## config.mk

```make
export PLATFORM = asap7
export DESIGN_NAME = serial_adder
export DESIGN_NICKNAME = d
export VERILOG_FILES = /design/src/rtl/serial_adder_pkg.sv /design/src/rtl/serial_adder_full_adder_cell.sv /design/src/rtl/serial_adder.sv
export SDC_FILE = /design/constraint.sdc
export NUM_CORES = 1
export LEC_CHECK = 0
export BUFFER_PORTS_ARGS = -buffer_cell BUFx2_ASAP7_75t_R
export CORE_MARGIN = 1
export CORE_UTILIZATION = 50
export CORNER = WC
export CTS_CLUSTER_SIZE = 25
export DETAILED_ROUTE_END_ITERATION = 10
export GPL_TIMING_DRIVEN = 0
export HOLD_SLACK_MARGIN = 8.0
export PLACE_DENSITY = 0.8
export SETUP_SLACK_MARGIN = 10.0
export SYNTH_ARGS = -nofsm -noshare
export SYNTH_HDL_FRONTEND = slang
export SYNTH_SLANG_ARGS = --single-unit
```

## constraint.sdc

```tcl
# times in ps, capacitances in fF
create_clock -name clk -period 370 [get_ports clk]
set_input_delay 74 -clock clk [delete_from_list [all_inputs] [get_ports clk]]
set_output_delay 74 -clock clk [all_outputs]
set_load 5 [all_outputs]
```

## src/rtl/serial_adder_pkg.sv

```systemverilog
// Shared types and helpers for the bit-serial adder.
// The optional subtract mode is enabled by defining SERIAL_ADDER_SUB_EN.
package serial_adder_pkg;

    typedef enum logic [1:0] {
        IDLE,
        RUN,
        DONE
    } sa_state_t;

    function automatic int cnt_w(int width);
        return $clog2(width);
    endfunction

endpackage

```

## src/rtl/serial_adder_full_adder_cell.sv

```systemverilog
// Single-bit combinational full adder; the only arithmetic in the serial adder.
module full_adder_cell (
    input  logic a,
    input  logic b,
    input  logic ci,
    output logic s,
    output logic co
);

    assign s  = a ^ b ^ ci;
    assign co = (a & b) | (a & ci) | (b & ci);

endmodule

```

## src/rtl/serial_adder.sv

```systemverilog
// Bit-serial WIDTH-bit adder, one bit per clock LSB first, start/busy/done handshake.
// Define SERIAL_ADDER_SUB_EN to add the sub port (a - b - cin, cout=1 means no borrow).
module serial_adder
    import serial_adder_pkg::*;
#(
    parameter int WIDTH = 8
) (
    input  logic             clk,
    input  logic             rst_n,
    input  logic             start,
    input  logic [WIDTH-1:0] a,
    input  logic [WIDTH-1:0] b,
    input  logic             cin,
`ifdef SERIAL_ADDER_SUB_EN
    input  logic             sub,
`endif
    output logic             busy,
    output logic             done,
    output logic [WIDTH-1:0] sum,
    output logic             cout
);

    localparam int CW = cnt_w(WIDTH);
    localparam logic [CW-1:0] LAST = CW'(WIDTH - 1);

    sa_state_t        state, state_nxt;
    logic [WIDTH-1:0] a_sr, b_sr, sum_r;
    logic [CW-1:0]    cnt;
    logic             carry;
    logic             fa_s, fa_co;
    logic [WIDTH-1:0] b_ld;
    logic             c_ld;

    // Subtraction is a + ~b + ~cin, so only the loaded values differ.
    always_comb begin
        b_ld = b;
        c_ld = cin;
`ifdef SERIAL_ADDER_SUB_EN
        if (sub) begin
            b_ld = ~b;
            c_ld = ~cin;
        end
`endif
    end

    full_adder_cell u_fa (
        .a  (a_sr[0]),
        .b  (b_sr[0]),
        .ci (carry),
        .s  (fa_s),
        .co (fa_co)
    );

    always_ff @(posedge clk or negedge rst_n) begin
        if (!rst_n) state <= IDLE;
        else        state <= state_nxt;
    end

    always_comb begin
        state_nxt = state;
        case (state)
            IDLE:    if (start) state_nxt = RUN;
            RUN:     if (cnt == LAST) state_nxt = DONE;
            DONE:    state_nxt = IDLE;
            default: state_nxt = IDLE;
        endcase
    end

    always_ff @(posedge clk or negedge rst_n) begin
        if (!rst_n) begin
            a_sr  <= '0;
            b_sr  <= '0;
            sum_r <= '0;
            carry <= 1'b0;
            cnt   <= '0;
        end else if (state == IDLE && start) begin
            a_sr  <= a;
            b_sr  <= b_ld;
            carry <= c_ld;
            cnt   <= '0;
        end else if (state == RUN) begin
            a_sr  <= a_sr >> 1;
            b_sr  <= b_sr >> 1;
            sum_r <= {fa_s, sum_r[WIDTH-1:1]};
            carry <= fa_co;
            // Hold at LAST so a power-of-two WIDTH never wraps the counter.
            if (cnt != LAST) cnt <= cnt + 1'b1;
        end
    end

    assign busy = (state != IDLE);
    assign done = (state == DONE);
    assign sum  = sum_r;
    assign cout = carry;

endmodule
```

Word-level counts from Yosys, hierarchy flattened. Cells that the tools add are included.

Register bits: 30. Latch bits: 0. RAM bits: 0. Memory bits (read-only): 0. Bits of input ports: 20. Output and inout bits: 11. Memories kept: 0.

Add/sub/neg operators: 1. $mul: 0. Divide/modulo/power cells: 0. $lt $le $gt $ge: 0. Eq/ne operators: 6. Shift-type cells: 0. Multiplexer cells: 12. Bitwise operators: 8. Reduce and logical (&&, ||, !) cells: 8.

Operators by type and width (count): two-way mux 8 bit (4); two-way mux 3 bit (3); AND reduction 2 bit (3); nonzero test 2 bit (3); two-way mux 2 bit (2); inequality test 2 bit, second input constant (2); one-hot mux 2 bit (2 select lines) (1); adder 3 x 1 -> 3 bit, second input constant (1); bitwise AND 1 bit (3); == test 3 bit, second input constant (1); inequality test 3 bit, second input constant (1); == test 2 x 1 -> 1 bit, second input constant (1); == test 2 bit, second input constant (1); zero test 2 bit (1); two-way mux 1 bit (2); OR 1 bit (2); bitwise XOR 1 bit (2); logical AND 1 bit (1); NOT 1 bit (1).

Logic depth before layout (Yosys ltp).
Depth in word-level cells: 5. Mapped depth: 5. Gate-level depth less buffers: 5.

By module. A second synthesis with hierarchy kept.

Cells, all modules: 171. Area, all modules: 24.203 um2.

By module, submodules not included: serial_adder (times used 1, cells an instance 168, area each 23.853 um2); full_adder_cell (times used 1, cells an instance 3, area each 0.350 um2).

Least setup slack after synthesis. No wires, ideal clock.

Kind: reg-to-output. Start: register state[1]. End: output port done. Data arrival time: 264.1 ps. Required time: 296.0 ps. Slack: 31.9 ps. Stages on the path, launching flop included: 5. Path through: DFFASRHQNx1 -> INVx1 -> BUFx3 -> BUFx3 -> AND2x2.

Longest elaborated chain between the ends: 1.

Ends and longest elaborated chain: from (decl) (RTL line serial_adder.sv:26) `sa_state_t state, state_nxt;`; from (signal assigned) (RTL line serial_adder.sv:56) `else state <= state_nxt;`; == test 2 bit (RTL line serial_adder.sv:92) `assign done = (state == DONE);`; to (decl) (RTL line serial_adder.sv:18) `output logic done,`.

No other way between the ends.

Worst setup path in the final report.
Start: register state[0]. End: output port busy.

Longest elaborated chain between the ends: 1.

Ends and longest elaborated chain: nonzero test 2 bit (RTL line serial_adder.sv:91) `assign busy = (state != IDLE);`; to (decl) (RTL line serial_adder.sv:17) `output logic busy,`.

No other way between the ends.

==> flow_summary.yaml <==
routing:
  detail_route.first_pass.iterations: 3
  average_detailed_routed_wire_length_per_instance_um: 1.59
  wl_m3_um: 239
  drc: 0
  detailed_route_via_count: 1762
  post_drt_via_cell_ratio: 5.95
  m4RoutedLength_um: 46
  detail_route.iter0.violations: 42
  detail_route.wirelength.m2_um: 161
  postRouteWirelength_um: 470
  final_antenna_net_count: 0
sta:
  timing.clock.skew_ps: 6.53
  setup_slack_ps: -15.9
  max-slew-margin-rel_pct: 36.6
  worst_pin_slew_ps: 203
  grt_setup_unrepaired: "yes"
  timing.final.max_slew_violations: 0
  post-route-period-util_pct: 104
  hold_ws_ps: 28.1
  finalSetupViolCount: 2
  final_period_minus_worst_setup_slack_ps: 386
  finalHoldViolations: 0
  timing.fmax_ghz: 2.59
cells_and_area:
  layout-drive-gt1-share_pct: 35.4
  layout-area-overhead-vs-synth_pct: 29.9
  finalNetCount: 266
  antennaDiodeCount: 0
  final_core_util_pct: 66.8
  final_design_area_no_fill_um2: 30.9
logic_synthesis:
  yosys_warnings: 1
  ys_seq_area_share_pct: 47.8
  synthArstFlopShare_pct: 100
  ys_top_cells_by_count: "DFFASRHQNx1_ASAP7_75t_R, INVx1_ASAP7_75t_R, OA21x2_ASAP7_75t_R"
  synth_top_flop_cell: "DFFASRHQNx1_ASAP7_75t_R"
  synthesis.instances: 168
  synth_simple_gate_area_share_pct: 15.9
  synth_compound_gate_area_share_pct: 23.5
  post_synthesis_instance_area_um2: 23.8
  ys_ff_latch: 30
  synth-adder-area-share_pct: 0.857
  yosysTopAreaCell: "DFFASRHQNx1_ASAP7_75t_R"
  synthXorXnorAreaFrac_pct: 0
  yosys.cell_types.count: 22
  synth_area_leaders: "DFFASRHQNx1_ASAP7_75t_R, OA21x2_ASAP7_75t_R, AND3x1_ASAP7_75t_R"
  synth.top_cell.area_share_pct: 47.8
  syn_area_per_cell_um2: 0.142
  synth_comb_area_leader: "compound AO/OA/AOI/OAI gates"
power_and_ir_drop:
  combPwrFrac_pct: 54.8
  internal_power_mw: 0.257
  cellPowerDensity_nw_per_um2: 13400
  power.share.switching_pct: 38.1
  net-switching-power_mw: 0.159
  vdd.ir_drop.worst_v: 0.00262
  share_seq_of_total_power_pct: 32.3
  clock_power_share_pct: 13.0
  power.leakage_nw: 312
worst_setup_path:
  arrival_ps: 312
  timing_worst_setup_path_type: "flip-flop to output pin"
  data_required_time_at_the_worst_endpoint_ps: 296
  crit_path_end_kind: "output pin"
  critPathMaxFanout: 3
  worstSetupStartpointType: "flip-flop"
cts:
  cts-hold-fix-buffers: 0
  cts_inserted_buffers: 5
  clk_root_buffer_cell: "BUFx2_ASAP7_75t_R"
  tritoncts: "built"
  clkLatencyLatePin_ps: 75
  clkTransAtPathRegs_ps: 44
  number_of_clock_sinks: 30
  clockBufferDepth: 2
  htree_num_levels: 2
placement:
  port_buffers: 29
  detailedPlace.worstSlack_ps: -18.1
  placedInstanceArea_um2: 28.6
  place_congestion: 0.501
  place.detailed.hpwl_um: 323
die:
  fp.dieW_um: 8.90
  placementRows: 25
  chipHeight_um: 8.90
  initial_utilization_pct: 51.4
  fp.dieArea_um2: 79.2
  design.core.area_um2: 46.3
  design.portCount: 31
run_status:
  result_of_the_run: "complete, but fails checks"
  failing_checks: "negative setup slack"
global_route:
  remaining_global_route_overflow: 0
  pin_count_of_the_biggest_net_entering_global_routing: 31
  first_global_vias: 1722
  track_usage_pct: 7.96
  grt_first_pass_wirelength_um: 778
hold_path:
  worst_hold_path_type: "primary input to async pin"
flow_run:
  timing.max_cap.violations: 0
## sequential cells by signal (all words and copies together) (netlist names)
signal,count
a_sr,8
b_sr,8
sum,8
cnt,3
state,2
cout,1
## power groups by stage
stage	clock (mW)	combinational [mW]	sequential [mW]
after CTS	0.0541	0.225	0.134
after detailed placement	0	0.202	0.137
after floorplan	0	0.169	0.135
after global routing	0.0564	0.239	0.136
after global placement	0	0.200	0.137
final	0.0539	0.228	0.134
## timing repair
| action | 4_1_cts | 5_1_grt |
|---|---|---|
| pin swaps | 2 | 0 |
| setup buffers | 9 | 5 |
| gates resized for setup | 19 | 0 |
| endpoints found under the setup margin | 2 | 6 |
## worst paths after layout
path,from,to,slack (ps),depth (start not counted)
min in group clk,a[7],a_sr[7],52,3
max in group asynchronous,rst_n,sum[5],291,1
worst min register to register,sum[7],sum[7],83,1
worst max register to register,state[1],cnt[0],29,6
worst min-delay path,rst_n,a_sr[1],28,1
worst max-delay path,state[0],busy,-16,5
## placed cells by master (no fill, tap or decap), types with 4 or more instances in the layout
master,n
AND3x1_ASAP7_75t_R,17
AO221x1_ASAP7_75t_R,9
NOR2x1_ASAP7_75t_R,10
DFFASRHQNx1_ASAP7_75t_R,30
AO21x1_ASAP7_75t_R,7
BUFx2_ASAP7_75t_R,48
AO22x1_ASAP7_75t_R,6
TIEHIx1_ASAP7_75t_R,30
OAI21x1_ASAP7_75t_R,4
OA21x2_ASAP7_75t_R,19
INVx1_ASAP7_75t_R,29
BUFx6f_ASAP7_75t_R,7
BUFx3_ASAP7_75t_R,4
OR3x1_ASAP7_75t_R,9
## area by class of cell
class / count / area (µm²)
clock buffer: 8 / 0.816
inverter: 30 / 1.33
tie: 30 / 1.31
buffer: 12 / 1.59
timing repair buffer: 43 / 3.37
sequential: 30 / 11.4
tap: 50 / 1.46
multi-input combinational: 93 / 9.70
fill: 251 / 15.4
## per-layer routing
metal / global-route usage [%] / part of all wire [%] / vias up
M1: - / - / 686
M2: 16.4 / 34 / 942
M3: 15.8 / 51 / 104
M4: 3.17 / 9.8 / 30
M5: 3.60 / 4.9 / 0
M6: 0 / 0 / 0
M7: 0 / 0 / -
## stage by stage
step,instances,setup TNS [ps],power (mW)
final,296,-19.9,0.416
after global routing,296,-44.4,0.432
after CTS,292,-23.7,0.414
after detailed placement,276,-18.1,0.339
after global placement,276,-20.0,0.337
after floorplan,197,0,0.304
## cells by family after synthesis
family	count (synthesis)
other	1
DFF	30
buffers and inverters	44
and+or+nand+nor	43
adders and majority gates	1
AOI/OAI and AO/OA	49
## critical path, cell delays in order, from the launching register on
cell and delay, ps:
DFFASRHQNx1_ASAP7_75t_R 106, BUFx6f_ASAP7_75t_R 40, BUFx6f_ASAP7_75t_R 26, AND2x4_ASAP7_75t_R 27, INVx2_ASAP7_75t_R 11, BUFx6f_ASAP7_75t_R 26
Note: power is estimated with default switching activity, not from simulation.
